`src/rtl/tiled_ycc_renderer.sv`:
```
// Tagged 4:2:2 YCbCr line-FIFO reader with a 3-stage signed, saturating RGB converter and X-tile gating.
// Optional build macro TEST_PATTERN_EN enables colour bars, gradient and black via i_mode.
module tiled_ycc_renderer #(
    parameter int H_START  = 1,
    parameter int H_ACTIVE = 1280,
    parameter int V_START  = 24,
    parameter int V_ACTIVE = 720,
    parameter int XTAG_W   = 2
) (
    input  logic                i_clk_74M,
    input  logic                i_rst,
    input  logic [11:0]         i_hcnt,
    input  logic [11:0]         i_vcnt,
    input  logic [1:0]          i_mode,
    output logic                o_fifo_read,
    input  logic [XTAG_W+26:0]  i_data,
    output logic                o_de,
    output logic [7:0]          o_r,
    output logic [7:0]          o_g,
    output logic [7:0]          o_b,
    output logic                o_sync_err,
    output logic [15:0]         o_err_cnt
);
    localparam int TILES_X = 2 ** XTAG_W;
    localparam int TILE_W  = H_ACTIVE / TILES_X;
    localparam int TPW     = $clog2(TILE_W);
    localparam logic [TPW-1:0] TILE_LAST = TPW'(TILE_W - 1);
    localparam logic [11:0] H_LO = 12'(H_START);
    localparam logic [11:0] H_HI = 12'(H_START + H_ACTIVE);
    localparam logic [11:0] V_LO = 12'(V_START);
    localparam logic [11:0] V_HI = 12'(V_START + V_ACTIVE);

    logic              active, line_start, px_odd;
    logic [10:0]       line_tag;
    logic [XTAG_W-1:0] d_xtag;
    logic [10:0]       d_ytag;
    logic [7:0]        d_y, d_c;
    logic [TPW-1:0]    tile_pos_q, tile_pos_cur;
    logic [XTAG_W-1:0] tile_idx_q, tile_idx_cur;

    always_comb begin
        active       = (i_hcnt >= H_LO) && (i_hcnt < H_HI) && (i_vcnt >= V_LO) && (i_vcnt < V_HI);
        line_start   = (i_hcnt == H_LO);
        px_odd       = i_hcnt[0] ^ H_LO[0];
        line_tag     = 11'(i_vcnt - V_LO);
        {d_xtag, d_ytag, d_y, d_c} = i_data;
        tile_pos_cur = line_start ? '0 : tile_pos_q;
        tile_idx_cur = line_start ? '0 : tile_idx_q;
    end

    assign o_fifo_read = active && !i_rst;

    // Stage 1: capture luma, chroma, tile match; track tile position; line-tag check.
    logic       v1, match1;
    logic [7:0] y1, cb_q, cr_q;

    always_ff @(posedge i_clk_74M) begin
        if (i_rst) begin
            v1         <= 1'b0;
            y1         <= 8'd0;
            match1     <= 1'b0;
            cb_q       <= 8'd128;
            cr_q       <= 8'd128;
            tile_pos_q <= '0;
            tile_idx_q <= '0;
            o_sync_err <= 1'b0;
            o_err_cnt  <= 16'd0;
        end else begin
            v1 <= active;
            if (active) begin
                y1     <= d_y;
                match1 <= (d_xtag == tile_idx_cur);
                if (px_odd) cr_q <= d_c;
                else        cb_q <= d_c;
                if (tile_pos_cur == TILE_LAST) begin
                    tile_pos_q <= '0;
                    tile_idx_q <= tile_idx_cur + 1'b1;
                end else begin
                    tile_pos_q <= tile_pos_cur + 1'b1;
                    tile_idx_q <= tile_idx_cur;
                end
                if (line_start && (d_ytag != line_tag)) begin
                    o_sync_err <= 1'b1;
                    if (o_err_cnt != 16'hFFFF) o_err_cnt <= o_err_cnt + 16'd1;
                end
            end
        end
    end

    // Stage 2: signed chroma products from the most recent Cb and Cr.
    logic signed [18:0] cbs, crs, pr, pg, pb;
    logic               v2, match2;
    logic [7:0]         y2;

    always_comb begin
        cbs = $signed({11'd0, cb_q}) - 19'sd128;
        crs = $signed({11'd0, cr_q}) - 19'sd128;
    end

    always_ff @(posedge i_clk_74M) begin
        if (i_rst) v2 <= 1'b0;
        else       v2 <= v1;
    end

    always_ff @(posedge i_clk_74M) begin
        y2     <= y1;
        match2 <= match1;
        pr     <= 19'sd359 * crs;
        pg     <= 19'sd88 * cbs + 19'sd183 * crs;
        pb     <= 19'sd454 * cbs;
    end

`ifdef TEST_PATTERN_EN
    localparam int BAR_W = H_ACTIVE / 8;
    logic [1:0]  mode1, mode2;
    logic [23:0] pat_cur, pat1, pat2;
    logic [11:0] px;
    logic [2:0]  bar;

    always_comb begin
        px  = i_hcnt - H_LO;
        bar = 3'(px / 12'(BAR_W));
        case (i_mode)
            2'd1:    pat_cur = {{8{~bar[1]}}, {8{~bar[2]}}, {8{~bar[0]}}};
            2'd2:    pat_cur = {8'd0, i_vcnt[8:1], i_hcnt[9:2]};
            default: pat_cur = 24'd0;
        endcase
    end

    always_ff @(posedge i_clk_74M) begin
        mode1 <= i_mode;
        pat1  <= pat_cur;
        mode2 <= mode1;
        pat2  <= pat1;
    end
`else
    logic unused_mode;
    assign unused_mode = ^i_mode;
`endif

    // Stage 3: sum, clamp to 0..255, tile gate, pattern select.
    function automatic logic [7:0] clamp8(input logic signed [18:0] v);
        if (v < 0)              return 8'd0;
        else if (v > 19'sd255)  return 8'd255;
        else                    return v[7:0];
    endfunction

    logic signed [18:0] ys, rs, gs, bs;
    logic [23:0]        vid_rgb, pat_rgb, rgb_nxt;
    logic               video_sel;

    always_comb begin
        ys      = $signed({11'd0, y2});
        rs      = ys + (pr >>> 8);
        gs      = ys - (pg >>> 8);
        bs      = ys + (pb >>> 8);
        vid_rgb = match2 ? {clamp8(rs), clamp8(gs), clamp8(bs)} : 24'd0;
`ifdef TEST_PATTERN_EN
        video_sel = (mode2 == 2'd0);
        pat_rgb   = pat2;
`else
        video_sel = 1'b1;
        pat_rgb   = 24'd0;
`endif
        if (!v2)            rgb_nxt = 24'd0;
        else if (video_sel) rgb_nxt = vid_rgb;
        else                rgb_nxt = pat_rgb;
    end

    always_ff @(posedge i_clk_74M) begin
        if (i_rst) begin
            o_de <= 1'b0;
            o_r  <= 8'd0;
            o_g  <= 8'd0;
            o_b  <= 8'd0;
        end else begin
            o_de <= v2;
            {o_r, o_g, o_b} <= rgb_nxt;
        end
    end
endmodule

```
`config.mk`:
```
export PLATFORM = ihp-sg13g2
export DESIGN_NAME = tiled_ycc_renderer
export DESIGN_NICKNAME = d
export VERILOG_FILES = /design/src/rtl/tiled_ycc_renderer.sv
export SDC_FILE = /design/constraint.sdc
export NUM_CORES = 1
export LEC_CHECK = 0
export BUFFER_PORTS_ARGS = -buffer_cell sg13g2_buf_2
export CAP_MARGIN = 30
export CORE_ASPECT_RATIO = 0.7
export CORE_MARGIN = 20
export CORE_UTILIZATION = 30
export CTS_CLUSTER_SIZE = 7
export DETAILED_ROUTE_END_ITERATION = 6
export GPL_ROUTABILITY_DRIVEN = 0
export REMOVE_ABC_BUFFERS = 1
export SLEW_MARGIN = 20
export SYNTH_ARGS = -nofsm -noshare
export SYNTH_HDL_FRONTEND = slang
export SYNTH_SLANG_ARGS = --single-unit
```
`constraint.sdc`:
```
create_clock -name i_clk_74M -period 2.4 [get_ports i_clk_74M]
set_input_delay 0 -clock i_clk_74M [delete_from_list [all_inputs] [get_ports i_clk_74M]]
set_output_delay 0 -clock i_clk_74M [all_outputs]
set_load 0.01 [all_outputs]
```
`ihp-sg13g2_excerpts/config.mk`:
```
# From ihp-sg13g2/config.mk (excerpt)
# The design's config.mk overrides what is set with ?=.
export DONT_USE_CELLS += \
sg13g2_lgcp_1 \
sg13g2_sighold \
sg13g2_slgcp_1 \
sg13g2_dfrbp_2
export IO_PLACER_V ?= Metal2
export IO_PLACER_H ?= Metal3
export CORE_MARGIN ?= 17.5
export PLACE_DENSITY ?= 0.65
export MIN_ROUTING_LAYER    ?= Metal2
export MAX_ROUTING_LAYER    ?= Metal5
```
`ihp-sg13g2_excerpts/tech.lef`:
```
# From ihp-sg13g2/lef/sg13g2_tech.lef (excerpt)
LAYER Metal2
  TYPE ROUTING ;
  DIRECTION VERTICAL ;
  PITCH 0.48 ;
  WIDTH 0.20 ;
END Metal2
LAYER Metal3
  TYPE ROUTING ;
  DIRECTION HORIZONTAL ;
  PITCH 0.42 ;
  WIDTH 0.20 ;
END Metal3
LAYER Metal4
  TYPE ROUTING ;
  DIRECTION VERTICAL ;
  PITCH 0.48 ;
  WIDTH 0.20 ;
END Metal4
LAYER Metal5
  TYPE ROUTING ;
  DIRECTION HORIZONTAL ;
  PITCH 0.42 ;
  WIDTH 0.20 ;
END Metal5
# From ihp-sg13g2/lef/sg13g2_stdcell.lef (excerpt)
SITE CoreSite
  CLASS CORE ;
  SIZE 0.48 BY 3.78 ;
END CoreSite
```
`ihp-sg13g2_excerpts/setRC.tcl`:
```
# From ihp-sg13g2/setRC.tcl (excerpt)
# kohm/um and pF/um, for estimates until the routed wires are extracted.
set_layer_rc -layer Metal2 -resistance 2.53519E-03 -capacitance 1.69121E-04
set_layer_rc -layer Metal3 -resistance 1.54329E-03 -capacitance 1.82832E-04
set_layer_rc -layer Metal4 -resistance 6.31424E-04 -capacitance 1.66454E-04
set_layer_rc -layer Metal5 -resistance 6.84051E-04 -capacitance 8.57431E-05
set_wire_rc -signal -resistance 2.07259E-03 -capacitance 1.73072E-04
set_wire_rc -clock -resistance 2.48603E-03 -capacitance 1.44812E-04
```
`ihp-sg13g2_excerpts/cells.lib`:
```
/* Parts of the Liberty data used for synthesis and timing (excerpt, values as in the source).
   Cells: for some kinds of gate, the type with the most instances after synthesis of run 1. Some
   cells of the worst setup path after layout of run 1 are included. Delay tables are given for some
   arcs of that path, cut to the rows and columns near its slews and loads. Of an arc's conditions,
   only those that set its delay on the path are kept. Other cells, attributes and tables are
   omitted. */
/* ihp-sg13g2/lib/sg13g2_stdcell_typ_1p20V_25C.lib */
library (sg13g2_stdcell_typ_1p20V_25C) {
  delay_model : table_lookup;
  capacitive_load_unit (1,pf);
  leakage_power_unit : "1pW";
  time_unit : "1ns";
  voltage_unit : "1V";
  input_threshold_pct_fall : 50;
  input_threshold_pct_rise : 50;
  nom_temperature : 25;
  nom_voltage : 1.2;
  output_threshold_pct_fall : 50;
  output_threshold_pct_rise : 50;
  slew_lower_threshold_pct_fall : 20;
  slew_lower_threshold_pct_rise : 20;
  slew_upper_threshold_pct_fall : 80;
  slew_upper_threshold_pct_rise : 80;
  operating_conditions (sg13g2_stdcell_typ_1p20V_25C) {
    process : 1;
    temperature : 25;
    voltage : 1.2;
  }
  lu_table_template (TIMING_DELAY_7x7ds1) {
    variable_1 : input_net_transition;
    variable_2 : total_output_net_capacitance;
  }
  cell (sg13g2_a21oi_1) {
    area : 9.072;
    cell_leakage_power : 114.477;
    pin (Y) {
      direction : "output";
      function : "!((A1*A2)+B1)";
    }
    pin (A1) {
      direction : "input";
      capacitance : 0.00301392;
      rise_capacitance : 0.00298592;
      fall_capacitance : 0.00304192;
    }
    pin (A2) {
      direction : "input";
      capacitance : 0.00304949;
      rise_capacitance : 0.00309582;
      fall_capacitance : 0.00300316;
    }
    pin (B1) {
      direction : "input";
      capacitance : 0.00287829;
      rise_capacitance : 0.0029488;
      fall_capacitance : 0.00280779;
    }
  }
  cell (sg13g2_a21oi_2) {
    area : 14.5152;
    pin (Y) {
      direction : "output";
      function : "!((A1*A2)+B1)";
      timing () {
        related_pin : "A1";
        timing_sense : negative_unate;
        timing_type : combinational;
        cell_fall (TIMING_DELAY_7x7ds1) {
          index_1 ("0.0186, 0.0966, 0.174");
          index_2 ("0.001, 0.0468");
          values ( \
            "0.0360945, 0.133629", \
            "0.0637239, 0.17566", \
            "0.0806653, 0.212489" \
          );
        }
      }
    }
    pin (A1) {
      direction : "input";
      capacitance : 0.00581304;
      rise_capacitance : 0.00575811;
      fall_capacitance : 0.00586796;
    }
    pin (A2) {
      direction : "input";
      capacitance : 0.00608028;
      rise_capacitance : 0.00617136;
      fall_capacitance : 0.0059892;
    }
    pin (B1) {
      direction : "input";
      capacitance : 0.00564011;
      rise_capacitance : 0.00578165;
      fall_capacitance : 0.00549856;
    }
  }
  cell (sg13g2_buf_2) {
    area : 9.072;
    pin (X) {
      direction : "output";
      function : "A";
      timing () {
        related_pin : "A";
        timing_sense : positive_unate;
        timing_type : combinational;
        cell_rise (TIMING_DELAY_7x7ds1) {
          index_1 ("0.0966, 0.174");
          index_2 ("0.001, 0.0468");
          values ( \
            "0.0935084, 0.164723", \
            "0.117733, 0.190429" \
          );
        }
      }
    }
    pin (A) {
      direction : "input";
      capacitance : 0.00261926;
      rise_capacitance : 0.002663;
      fall_capacitance : 0.00257552;
    }
  }
  cell (sg13g2_mux2_1) {
    area : 18.144;
    pin (X) {
      direction : "output";
      function : "(!S*A0)+(S*A1)";
      timing () {
        related_pin : "S";
        timing_sense : negative_unate;
        timing_type : combinational;
        when : "(A0 * !A1)";
        cell_fall (TIMING_DELAY_7x7ds1) {
          index_1 ("0.0186, 0.0966, 0.174");
          index_2 ("0.001, 0.0234");
          values ( \
            "0.138607, 0.204684", \
            "0.171992, 0.237997", \
            "0.193266, 0.259153" \
          );
        }
      }
    }
    pin (A0) {
      direction : "input";
      capacitance : 0.00278055;
      rise_capacitance : 0.00282301;
      fall_capacitance : 0.00273808;
    }
    pin (A1) {
      direction : "input";
      capacitance : 0.00288461;
      rise_capacitance : 0.0029269;
      fall_capacitance : 0.00284232;
    }
    pin (S) {
      direction : "input";
      capacitance : 0.00505031;
      rise_capacitance : 0.00509659;
      fall_capacitance : 0.00500403;
    }
  }
  cell (sg13g2_nand2_1) {
    area : 7.2576;
    cell_leakage_power : 81.2456;
    pin (Y) {
      direction : "output";
      function : "!(A*B)";
    }
    pin (A) {
      direction : "input";
      capacitance : 0.00288593;
      rise_capacitance : 0.00292764;
      fall_capacitance : 0.00284422;
    }
    pin (B) {
      direction : "input";
      capacitance : 0.00297812;
      rise_capacitance : 0.00309603;
      fall_capacitance : 0.0028602;
    }
  }
  cell (sg13g2_nor2_1) {
    area : 7.2576;
    cell_leakage_power : 82.9235;
    pin (Y) {
      direction : "output";
      function : "!(A+B)";
    }
    pin (A) {
      direction : "input";
      capacitance : 0.00304068;
      rise_capacitance : 0.00301218;
      fall_capacitance : 0.00306918;
    }
    pin (B) {
      direction : "input";
      capacitance : 0.00291906;
      rise_capacitance : 0.00299277;
      fall_capacitance : 0.00284534;
    }
  }
  cell (sg13g2_nor2_2) {
    area : 10.8864;
    pin (Y) {
      direction : "output";
      function : "!(A+B)";
      timing () {
        related_pin : "B";
        timing_sense : negative_unate;
        timing_type : combinational;
        cell_fall (TIMING_DELAY_7x7ds1) {
          index_1 ("0.0966, 0.174, 0.3294");
          index_2 ("0.001, 0.0234, 0.039");
          values ( \
            "0.0386333, 0.0870498, 0.10944", \
            "0.0485818, 0.112864, 0.141504", \
            "0.060578, 0.150354, 0.188545" \
          );
        }
      }
    }
    pin (A) {
      direction : "input";
      capacitance : 0.00580332;
      rise_capacitance : 0.0057576;
      fall_capacitance : 0.00584904;
    }
    pin (B) {
      direction : "input";
      capacitance : 0.00560432;
      rise_capacitance : 0.00575112;
      fall_capacitance : 0.00545751;
    }
  }
  cell (sg13g2_o21ai_1) {
    area : 9.072;
    cell_leakage_power : 126.64;
    pin (Y) {
      direction : "output";
      function : "!((A1+A2)*B1)";
      timing () {
        related_pin : "A2";
        timing_sense : negative_unate;
        timing_type : combinational;
        cell_rise (TIMING_DELAY_7x7ds1) {
          index_1 ("0.0186, 0.0966, 0.174");
          index_2 ("0.001, 0.0234");
          values ( \
            "0.0584838, 0.216364", \
            "0.0878974, 0.251992", \
            "0.108542, 0.286795" \
          );
        }
      }
    }
    pin (A1) {
      direction : "input";
      capacitance : 0.00337155;
      rise_capacitance : 0.00346418;
      fall_capacitance : 0.00327892;
    }
    pin (A2) {
      direction : "input";
      capacitance : 0.0033406;
      rise_capacitance : 0.00352754;
      fall_capacitance : 0.00315366;
    }
    pin (B1) {
      direction : "input";
      capacitance : 0.00320963;
      rise_capacitance : 0.00329962;
      fall_capacitance : 0.00311964;
    }
  }
  cell (sg13g2_xnor2_1) {
    area : 14.5152;
    cell_leakage_power : 194.767;
    pin (Y) {
      direction : "output";
      function : "!(A^B)";
    }
    pin (A) {
      direction : "input";
      capacitance : 0.00562179;
      rise_capacitance : 0.00565498;
      fall_capacitance : 0.0055886;
    }
    pin (B) {
      direction : "input";
      capacitance : 0.00508831;
      rise_capacitance : 0.00510961;
      fall_capacitance : 0.00506701;
    }
  }
}
```
# The excerpt's cells in the synthesized netlist of run 1
[synth_cell_usage]
columns = ["lib_cell", "n", "total_area_um2"]
rows = [
  ["a21oi_1", 178, 1614.8],
  ["nor2_1", 143, 1037.8],
  ["o21ai_1", 141, 1279.2],
  ["nand2_1", 139, 1008.8],
  ["xnor2_1", 133, 1930.5],
  ["buf_2", 33, 299.4],
  ["mux2_1", 19, 344.7],
  ["a21oi_2", 1, 14.5],
  ["nor2_2", 1, 10.9],
  ["types not in the excerpt (29)", 827, 13051.1],
  ["all cells", 1615, 20591.7],
]

# Worst setup path after layout of run 1, arc by arc
# Extracted parasitics: loads include the wires, and delays are computed at the effective capacitance, not at the whole load.
[layout_path_start]
kind = "reg-to-reg"
launch_clock_arrival_ns = 0.2886
[layout_path_arcs]
columns = ["lib_cell", "pins", "edge_in_out", "input_wire_delay_ns", "in_slew_ns", "fanout", "load_cap_pF", "cell_delay_ns"]
rows = [
  ["dfrbpq_1", "CLK -> Q", "rise -> rise", 0.0000, 0.0194, 2, 0.0184, 0.2072],
  ["buf_8", "A -> X", "rise -> rise", 0.0001, 0.0822, 8, 0.0447, 0.1035],
  ["buf_8", "A -> X", "rise -> rise", 0.0014, 0.0368, 7, 0.0500, 0.0836],
  ["buf_4", "A -> X", "rise -> rise", 0.0012, 0.0374, 6, 0.0327, 0.1067],
  ["xor2_1", "A -> X", "rise -> rise", 0.0003, 0.0481, 2, 0.0099, 0.1389],
  ["nor2_2", "B -> Y", "rise -> fall", 0.0001, 0.1069, 2, 0.0072, 0.0540],
  ["a21o_1", "B1 -> X", "fall -> fall", 0.0000, 0.0340, 1, 0.0049, 0.1078],
  ["a221oi_1", "C1 -> Y", "fall -> rise", 0.0001, 0.0333, 3, 0.0140, 0.1638],
  ["a22oi_1", "A1 -> Y", "rise -> fall", 0.0002, 0.2337, 2, 0.0112, 0.1685],
  ["or3_1", "B -> X", "fall -> fall", 0.0002, 0.1203, 2, 0.0109, 0.1959],
  ["and3_1", "B -> X", "fall -> fall", 0.0001, 0.0571, 3, 0.0142, 0.1180],
  ["o21ai_1", "A2 -> Y", "fall -> rise", 0.0002, 0.0553, 3, 0.0117, 0.1492],
  ["buf_1", "A -> X", "rise -> rise", 0.0001, 0.1479, 1, 0.0099, 0.1231],
  ["a21oi_2", "A1 -> Y", "rise -> fall", 0.0002, 0.0520, 2, 0.0108, 0.0702],
  ["or3_1", "C -> X", "fall -> fall", 0.0002, 0.0551, 2, 0.0117, 0.1618],
  ["a221oi_1", "B2 -> Y", "fall -> rise", 0.0002, 0.0595, 1, 0.0035, 0.1447],
  ["buf_2", "A -> X", "rise -> rise", 0.0000, 0.1134, 4, 0.0181, 0.1253],
  ["mux2_1", "S -> X", "rise -> fall", 0.0003, 0.0496, 1, 0.0066, 0.1685],
  ["nor4_2", "C -> Y", "fall -> rise", 0.0001, 0.0446, 1, 0.0024, 0.1077],
]
[layout_capture]
arrival_ns = 2.7918
required_time_ns = 2.5674
setup_slack_ns = -0.2243

==> results.cfg, run 1 <==
[global_routing]
grt_start_max_net_pins = 17
antenna_found_initial = 0
grt_use_total = 0.07440
via_count_of_the_first_global_routing_pass = 13170
overflow = 0
grt_first_pass_wirelength_mm = 82.86

[layout]
finalCoreUtilization = 0.4166
layout_common_cells = sg13g2_buf_1 (431), sg13g2_buf_2 (172), sg13g2_a21oi_1 (166)
area_taken_by_multi_input_logic_gates_sq_um = 13090
antenna_cells = 0
area.growth.synth_to_final_pct = 36.40
drive_above_1_share = 0.1457
most_common_cell_after_layout_fill_and_taps_aside = sg13g2_buf_1
area_of_all_sequential_standard_cells_sq_um = 5703
fill_cells = 4312
num-nets-final = 2319

[job]
max_cap_violations = 0

[sta]
fmax_mhz = 381.1
min_period_over_period = 1.093
setup_violations = 8
timing_worst_slew_pin_value_ns = 0.3339
max-slew-margin-rel = 0.8668
rsz0062_at_grt = yes
hold_fails_final_rpt = 0
final_period_minus_worst_setup_slack_ns = 2.624
fin_ws_ns = -0.2243
finalHoldWorstSlack_ns = 0.05334
slew_viol_final = 0
drv_fanout = 1
fin_skew_ns = 0.02457

[cts]
cts_root_buf = sg13g2_buf_16
tritoncts = done
worst_skew_late_latency_ns = 0.31
cts_made_buffers = 49
cts-root-to-sink-buffers = 3
clk_pin_slew_ns = 0.02
cts.sinks = 116
htree_depth = 5

[worst_setup_path]
criticalPathCategory = flop to flop
critical_path.endpoint_type = flop
cp.required_ns = 2.57
timing.critical_path.cells = buf_8, buf_8, buf_4, xor2_1, nor2_2, a21o_1, a221oi_1, a22oi_1, or3_1, and3_1, o21ai_1, buf_1, a21oi_2, or3_1, a221oi_1, buf_2, mux2_1, nor4_2
timing.critical_path.arrival_ns = 2.79
slowest_stage = sg13g2_dfrbpq_1
crit_path_max_incr_delay_ns = 0.21
start_kind = flop
largest_fanout_on_the_critical_path = 8

[logic_synthesis]
post_synth_inst_count = 1615
share_of_synthesized_area_spent_on_multiplexers = 0.01674
synth.distinct_cells = 38
synth-warning-count = 1
fraction_of_the_mapped_netlist_area_in_simple_logic_gates = 0.2668
compound_gate_portion_of_the_synthesized_area = 0.2104
synth.ff_latch_count = 116
synthesis.area_per_instance_sq_um = 12.75
xor_and_xnor_fraction_of_the_mapped_netlist_area = 0.1311
synth_sequential_area_ratio = 0.2760
mapped_area_sq_um = 20590
synth_comb_area_leader = simple AND/OR/NAND/NOR gates
ys_dominant_reg_cell = sg13g2_dfrbpq_1

[status]
status = finished, violations left
violations = max-fanout violations, negative setup slack

[drt]
wl_per_cell_microns = 23.51
drc = 0
first_iter_violations = 679
via_count = 13120
routed_wirelength_mm = 53.42
detail-route-antenna-nets = 0
viasPerCell = 5.776
first_pass_iters = 5

[die]
nWellTaps = 0
design.die.area_sq_um = 91540
die_y_microns = 259.2
initial_core_util = 0.3054
rows = 57
io-pin-count = 100
dieWidth_microns = 353.2
coreArea_sq_um = 67430

[hold_path]
path_type_of_the_worst_min_delay_path = input pin to flop

[place]
hpwl_mm = 43.28
port_buffers = 97

[power]
power.density_cell_area_nw_per_um2 = 249.8
leakagePower_nw = 2617
vdd.ir_drop.worst_v = 0.02183
kinds of logic after synthesis:
group | Yosys count
xor+xnor | 186
mux | 19
compound gates | 434
buf+inv | 234
other cells | 1
simple gates | 625
flops | 116
sequential cells by signal, summed over array words and instances, names as in the netlist, 9 cells and up:
register and flops:
pg 9, o_err_cnt 16, pr 9, pb 9, tile_pos_q 9
through the flow:
step	setup slack [ns]	setup TNS [ns]	instances	total power [mW]	cell area, sq um
floorplan	-0.8427	-5.181	1547	2.918	19680
global placement	-0.2487	-1.272	2134	3.063	24490
detailed placement	-0.3062	-1.852	2134	3.074	24490
CTS	0.0005569	0	2254	7.069	27760
global route	-0.3417	-2.198	2272	7.257	28090
finish	-0.2243	-1.159	2272	7.016	28090
synthesized netlist by cell type, types with 2 or more instances:
library cell	number	area share
sg13g2_nand3b_1	16	0.0099
sg13g2_a221oi_1	33	0.023
sg13g2_and2_1	37	0.016
sg13g2_nor4_1	20	0.011
sg13g2_nor3_2	2	0.0016
sg13g2_a21o_1	36	0.022
sg13g2_xor2_1	53	0.037
sg13g2_nor2b_2	2	0.0012
sg13g2_xnor2_1	133	0.094
sg13g2_or2_1	18	0.0079
sg13g2_buf_8	10	0.011
sg13g2_inv_2	2	0.00070
sg13g2_nand4_1	21	0.011
sg13g2_nor2b_1	53	0.023
sg13g2_o21ai_1	141	0.062
sg13g2_a22oi_1	45	0.024
sg13g2_mux2_1	19	0.017
sg13g2_a21oi_1	178	0.078
sg13g2_buf_2	33	0.015
sg13g2_nor4_2	3	0.0032
sg13g2_and4_1	8	0.0056
sg13g2_inv_1	49	0.013
sg13g2_nor3_1	42	0.019
sg13g2_buf_4	22	0.016
sg13g2_nand3_1	57	0.025
sg13g2_nand2_1	139	0.049
sg13g2_or4_1	5	0.0035
sg13g2_buf_1	117	0.041
sg13g2_or3_1	11	0.0068
sg13g2_dfrbpq_1	116	0.28
sg13g2_nand2b_1	38	0.017
sg13g2_and3_1	8	0.0049
sg13g2_nor2_1	143	0.050
critical path, delay by kind of cell (launching register included):
kind                   cells  cell delay, ns
AO/OA/AOI/OAI              6            0.80
XOR/XNOR                   1            0.14
buffers and inverters      5            0.54
flip-flops                 1            0.21
multiplexers               1            0.17
AND/OR/NAND/NOR            5            0.64
report_power, final:
part | switching, mW | internal (mW) | total, mW
Clock | 0.942 | 2.96 | 3.91
Combinational | 0.235 | 0.199 | 0.434
Sequential | 0.0169 | 2.66 | 2.67
per-layer routing:
| metal | track usage | share of wire | wire length [microns] |
|---|---|---|---|
| Metal2 | 0.1531 | 0.44 | 23650 |
| Metal3 | 0.1400 | 0.50 | 26860 |
| Metal5 | 0.001843 | 0.0089 | 474 |
| Metal4 | 0.003210 | 0.046 | 2436 |
final cells by class:
| type | count | share of cell area |
|---|---|---|
| inverter | 51 | 0.01014 |
| tie | 116 | 0.02997 |
| timing repair buffer | 664 | 0.2095 |
| clock buffer | 49 | 0.07913 |
| sequential | 116 | 0.2030 |
| clock inverter | 12 | 0.002325 |
| multi-input combinational | 1264 | 0.4659 |
repair_timing:
item | 4_1_cts | 5_1_grt
endpoints found under the hold margin | 25 | 0
endpoints found under the setup margin | 7 | 25
hold buffers | 17 | 0
setup buffers | 44 | 24
pin swaps | 64 | 63
gates resized for setup | 62 | 47
worst paths after layout:
check,from,to,slack [ns],depth (start not counted)
setup reg to reg,cr_q[3]$_SDFFE_PP0P_,pg[14]$_DFF_P_,-0.22,18
hold / removal,i_hcnt[0],cb_q[3]$_SDFFE_PP0P_,0.05,4
setup / recovery,cr_q[3]$_SDFFE_PP0P_,pg[14]$_DFF_P_,-0.22,18
hold reg to reg,y1[5]$_SDFFE_PP0P_,y2[5]$_DFF_P_,0.20,0
No activity file was read; power rests on OpenSTA's default activity.
==> inputs of run 2 (changes only) <==
--- a/config.mk
+++ b/config.mk
@@ -13,6 +13,7 @@
 export CTS_CLUSTER_SIZE = 7
 export DETAILED_ROUTE_END_ITERATION = 6
 export GPL_ROUTABILITY_DRIVEN = 0
+export RECOVER_POWER = 100
 export REMOVE_ABC_BUFFERS = 1
 export SLEW_MARGIN = 20
 export SYNTH_ARGS = -nofsm -noshare
==> results.cfg, run 2 (synthesis gave the netlist of run 1 again) <==
[global_routing]
grt_start_max_net_pins = 17
grt_first_pass_wirelength_mm = 82.86
via_count_of_the_first_global_routing_pass = 13170
antenna_found_initial = 0
grt_use_total = 0.07440
overflow = 0

[layout]
largest_register_ffs = 16
drive_above_1_share = 0.1215
register_with_the_most_flip_flops = o_err_cnt
fill_cells = 4337
most_common_cell_after_layout_fill_and_taps_aside = sg13g2_buf_1
area.growth.synth_to_final_pct = 35.78
stdcell_count = 2272
num-nets-final = 2319
layout_common_cells = sg13g2_buf_1 (481), sg13g2_a21oi_1 (168), sg13g2_o21ai_1 (141)
antenna_cells = 0

[worst_setup_path]
largest_fanout_on_the_critical_path = 8
flop2flop_setup_slack_ns = -0.23
worst_case_reg_to_reg_path_depth = 16
worst_r2r_startpoint = cr_q[0]$_SDFFE_PP0P_
start_kind = flop
timing.critical_path.arrival_ns = 2.80
reg2reg_to = pg[14]$_DFF_P_
critical_path.endpoint_type = flop
criticalPathCategory = flop to flop
cp.required_ns = 2.57

[place]
dpl.cell_count = 2134
port_buffers = 97
dpl_worst_slack_ns = -0.3062
hpwl_mm = 43.28

[drt]
drc = 0
detail-route-antenna-nets = 0
routed_wirelength_mm = 53.45
first_iter_violations = 694
viasPerCell = 5.780
wl_per_cell_microns = 23.53
via_count = 13130
first_pass_iters = 5

[status]
violations = max-fanout violations, negative setup slack
status = finished, violations left

[sta]
final_period_minus_worst_setup_slack_ns = 2.631
fmax_mhz = 380.1
timing_worst_slew_pin_value_ns = 0.3377
min_period_over_period = 1.096
max-slew-margin-rel = 0.8653
fin_ws_ns = -0.2307
slew_viol_final = 0
hold_fails_final_rpt = 0
fin_skew_ns = 0.02437
drv_fanout = 1
fin_tns_setup_ns = -1.357
setup_violations = 10
rsz0062_at_grt = yes

[die]
io-pin-count = 100
dieWidth_microns = 353.2
die_y_microns = 259.2
coreArea_sq_um = 67430
initial_core_util = 0.3054
design.die.area_sq_um = 91540
rows = 57
nWellTaps = 0

[cts]
cts_root_buf = sg13g2_buf_16
cts.sinks = 116
cts_made_buffers = 49
htree_depth = 5
clk_pin_slew_ns = 0.02
cts-root-to-sink-buffers = 3
worst_skew_late_latency_ns = 0.31
tritoncts = done

[hold_path]
min_from = i_hcnt[0]
path_type_of_the_worst_min_delay_path = input pin to flop
hold_depth = 4
hold_path_end = cb_q[0]$_SDFFE_PP0P_

[power]
power.density_cell_area_nw_per_um2 = 250.9
leakagePower_nw = 2617
vdd.ir_drop.worst_v = 0.02182

[job]
max_cap_violations = 0
## run 2: changes by cell type in the layout (fill, tap and decap cells not counted)
cell,previous run,this run
sg13g2_a21o_1,35,36
sg13g2_a21o_2,1,0
sg13g2_a21oi_1,166,168
sg13g2_a21oi_2,13,11
sg13g2_and4_1,7,8
sg13g2_and4_2,1,0
sg13g2_buf_1,431,481
sg13g2_buf_2,172,124
sg13g2_buf_4,13,12
sg13g2_buf_8,31,30
sg13g2_dfrbpq_1,105,106
sg13g2_dfrbpq_2,11,10
## run 2: stage by stage
step           hold WS (ns)  area (sq um)  total power, mW  utilization
2_1_floorplan       0.03763         19680            2.918            -
3_3_place_gp         0.1758         24490            3.063       0.3632
3_5_place_dp         0.1801         24490            3.074       0.3632
4_1_cts             0.02959         27760            7.069       0.4117
5_1_grt            0.006057         27960            7.256       0.4147
6_report            0.04671         27960            7.015       0.4147
## run 2: worst max-delay path: stages, from the launching register on
cell and delay [ns]:
sg13g2_dfrbpq_2 0.23, sg13g2_buf_8 0.10, sg13g2_and2_2 0.12, sg13g2_xnor2_1 0.16, sg13g2_a21o_1 0.16, sg13g2_a221oi_1 0.22, sg13g2_a22oi_1 0.17, sg13g2_or3_1 0.19
sg13g2_and3_1 0.11, sg13g2_o21ai_1 0.15, sg13g2_buf_1 0.12, sg13g2_a21oi_2 0.07, sg13g2_or3_1 0.16, sg13g2_a221oi_1 0.14, sg13g2_buf_2 0.13, sg13g2_mux2_1 0.17
sg13g2_nor4_2 0.11
## run 2: worst max-delay path by stage
stage | slack [ns] | from | end
5_1_grt | -0.34 | cr_q[0]$_SDFFE_PP0P_ | pg[14]$_DFF_P_
2_1_floorplan | -0.84 | cr_q[4]$_SDFFE_PP0P_ | pg[14]$_DFF_P_
4_1_cts | 0.0006 | cb_q[5]$_SDFFE_PP0P_ | pg[17]$_DFF_P_
3_3_place_gp | -0.25 | cb_q[5]$_SDFFE_PP0P_ | pg[14]$_DFF_P_
3_5_place_dp | -0.31 | cr_q[1]$_SDFFE_PP0P_ | pg[14]$_DFF_P_
6_report | -0.23 | cr_q[0]$_SDFFE_PP0P_ | pg[14]$_DFF_P_
## run 2: routing by layer
layer | routed length, microns | up-vias | GRT usage
Metal5 | 544 | - | 0.001843
Metal4 | 2400 | 32 | 0.003210
Metal3 | 26800 | 460 | 0.1400
Metal2 | 23710 | 5867 | 0.1531
Metal1 | - | 6773 | -
## run 2: what timing repair did
action | 4_1_cts | 5_1_grt
setup endpoints to repair | 7 | 25
hold endpoints to repair | 25 | 0
gates cloned | 0 | 0
hold buffers | 17 | 0
resized for setup | 62 | 47
pin swaps | 64 | 63
setup buffers | 44 | 24
## run 2: power breakdown
group | switching (mW) | internal [mW]
combinational | 0.234 | 0.198
sequential | 0.0171 | 2.66
clock | 0.943 | 2.96
## run 2: final cells by class
class | instances | area (sq um) | area share
clock inverters | 12 | 65.32 | 0.002336
inverters | 51 | 284.9 | 0.01019
tie cells | 116 | 841.9 | 0.03011
clock buffers | 49 | 2223 | 0.07949
multi-input cells | 1264 | 13070 | 0.4675
flip-flops and latches | 116 | 5701 | 0.2039
repair buffers | 664 | 5775 | 0.2065
==> inputs of run 3 (changes only) <==
--- a/config.mk
+++ b/config.mk
@@ -9,10 +9,11 @@
 export CAP_MARGIN = 30
 export CORE_ASPECT_RATIO = 0.7
 export CORE_MARGIN = 20
-export CORE_UTILIZATION = 30
+export CORE_UTILIZATION = 55
 export CTS_CLUSTER_SIZE = 7
 export DETAILED_ROUTE_END_ITERATION = 6
 export GPL_ROUTABILITY_DRIVEN = 0
+export PLACE_DENSITY = 0.78
 export RECOVER_POWER = 100
 export REMOVE_ABC_BUFFERS = 1
 export SLEW_MARGIN = 20
==> results.cfg, run 3 (synthesis gave the netlist of run 1 again) <==
[status]
status = finished, violations left
violations = max-fanout violations, negative setup slack

[die]
coreArea_sq_um = 36650
nWellTaps = 0
initial_core_util = 0.5618
dieWidth_microns = 271.3
die_y_microns = 201.9
rows = 42
design.die.area_sq_um = 54770
io-pin-count = 100

[power]
combPwrFrac = 0.079
vdd.ir_drop.worst_v = 0.003452
p_total_mw = 5.935
leakagePower_nw = 768.7
netSwitchingFraction = 0.1820
power.density_cell_area_nw_per_um2 = 213.6
seqPwrFrac = 0.450
clockPowerShare = 0.471
total_switching_power_mw = 1.080
internal-power_mw = 4.854

[cts]
cts_made_buffers = 49
cts-root-to-sink-buffers = 3
worst_skew_late_latency_ns = 0.37
htree_depth = 5
tritoncts = done
cts_root_buf = sg13g2_buf_8
clk_pin_slew_ns = 0.03
cts.sinks = 116

[place]
hpwl_mm = 40.44
dpl.cell_count = 2117
port_buffers = 97
dpl_worst_slack_ns = -0.3628

[drt]
highest_layer = Metal5
first_iter_violations = 1198
routed-wl-metal3_mm = 23.77
drc = 0
detail-route-antenna-nets = 0
viasPerCell = 6.137
first_pass_iters = 6
drt-metal2-wl_mm = 26.28
wl_per_cell_microns = 24.19
metal4RoutedLength_mm = 4.881
via_count = 14020
routed_wirelength_mm = 55.28

[worst_setup_path]
flop2flop_setup_slack_ns = -0.17
timing.critical_path.cells = buf_8, buf_16, buf_16, xor2_1, nor2_2, a21o_1, a221oi_1, a22oi_1, o21ai_1, and3_1, or3_1, a221oi_1, or2_2, a221oi_1, buf_2, mux2_1, nor4_2
worst_case_reg_to_reg_path_depth = 17
critical_path.top_delay_family = compound AO/OA/AOI/OAI gates
timing.critical_path.arrival_ns = 2.80
start_kind = flop
slowest_stage = sg13g2_dfrbpq_2
cp.buffers_inverters = 4
critical_path.endpoint_type = flop
largest_fanout_on_the_critical_path = 8
cp_num_cells = 17
cp.required_ns = 2.64
critical-path-top-cell-by-count = sg13g2_a221oi_1
crit_path_max_incr_delay_ns = 0.19
criticalPathCategory = flop to flop

[layout]
area.growth.synth_to_final_pct = 34.90
layout_common_cells = sg13g2_buf_1 (481), sg13g2_a21oi_1 (164), sg13g2_o21ai_1 (141)
most_common_cell_after_layout_fill_and_taps_aside = sg13g2_buf_1
largest_register_ffs = 16
area_taken_by_multi_input_logic_gates_sq_um = 13140
fill_cells = 1602
stdcell_count = 2285
drive_above_1_share = 0.1317
antenna_cells = 0
register_with_the_most_flip_flops = o_err_cnt
num-nets-final = 2332
area_of_all_sequential_standard_cells_sq_um = 5701

[sta]
drv_fanout = 1
min_period_over_period = 1.071
fin_skew_ns = 0.01667
setup_violations = 15
finalHoldWorstSlack_ns = 0.02575
hold_fails_final_rpt = 0
fmax_mhz = 389.2
final_period_minus_worst_setup_slack_ns = 2.569
fin_tns_setup_ns = -1.065
timing_worst_slew_pin_value_ns = 0.5131
max-slew-margin-rel = 0.7954
slew_viol_final = 0
rsz0062_at_grt = yes
fin_ws_ns = -0.1693

[global_routing]
via_count_of_the_first_global_routing_pass = 12890
overflow = 0
grt_first_pass_wirelength_mm = 83.43
grt_start_max_net_pins = 17
grt_use_total = 0.1247
antenna_found_initial = 0

[hold_path]
path_type_of_the_worst_min_delay_path = input pin to flop
hold_depth = 4

[job]
max_cap_violations = 0
==> run 3: power groups by stage <==
stage	logic [mW]	clock network [mW]	registers, mW
after floorplan	0.226	0	2.69
after global placement	0.369	0	2.69
after detailed placement	0.382	0	2.69
after CTS	0.426	2.81	2.67
after global routing	0.506	2.93	2.67
final	0.469	2.80	2.67
==> run 3: repair_timing <==
action                                  in CTS  in global routing
pin swaps                                   64                 61
endpoints found under the setup margin      19                 36
setup buffers                               54                 39
resized for setup                           71                 87
hold endpoints to repair                    29                  0
hold buffers                                20                  0
==> run 3: layout make-up <==
class	count	share of cell area
inverter	51	0.01032
clock buffer	49	0.05414
sequential	116	0.2052
timing repair buffer	677	0.2247
multi-input combinational	1264	0.4730
clock inverter	12	0.002351
tie	116	0.03030
==> run 3: per-layer routing <==
metal | global-route usage | up-vias
Metal1 | - | 6801
Metal2 | 0.3035 | 6280
Metal3 | 0.2022 | 901
Metal4 | 0.002963 | 42
Metal5 | 0 | -
==> run 3: final timing paths <==
path / start / end
worst max-delay path: cr_q[4]$_SDFFE_PP0P_ / pg[14]$_DFF_P_
worst min register to register: y1[2]$_SDFFE_PP0P_ / y2[2]$_DFF_P_
worst min-delay path: i_hcnt[11] / tile_pos_q[1]$_SDFFE_PP0P_
worst max register to register: cr_q[4]$_SDFFE_PP0P_ / pg[14]$_DFF_P_
==> run 3: metrics by stage <==
step,util,instance area [sq um]
finish,0.7579,27780
global route,0.7579,27780
CTS,0.7415,27180
detailed placement,0.6668,24440
global placement,0.6668,24440
floorplan,-,19680
==> run 3: worst min-delay path, cell delays in order <==
cell,delay (ns)
sg13g2_buf_2,0.06
sg13g2_nor4_1,0.06
sg13g2_and2_1,0.10
sg13g2_nor3_1,0.09
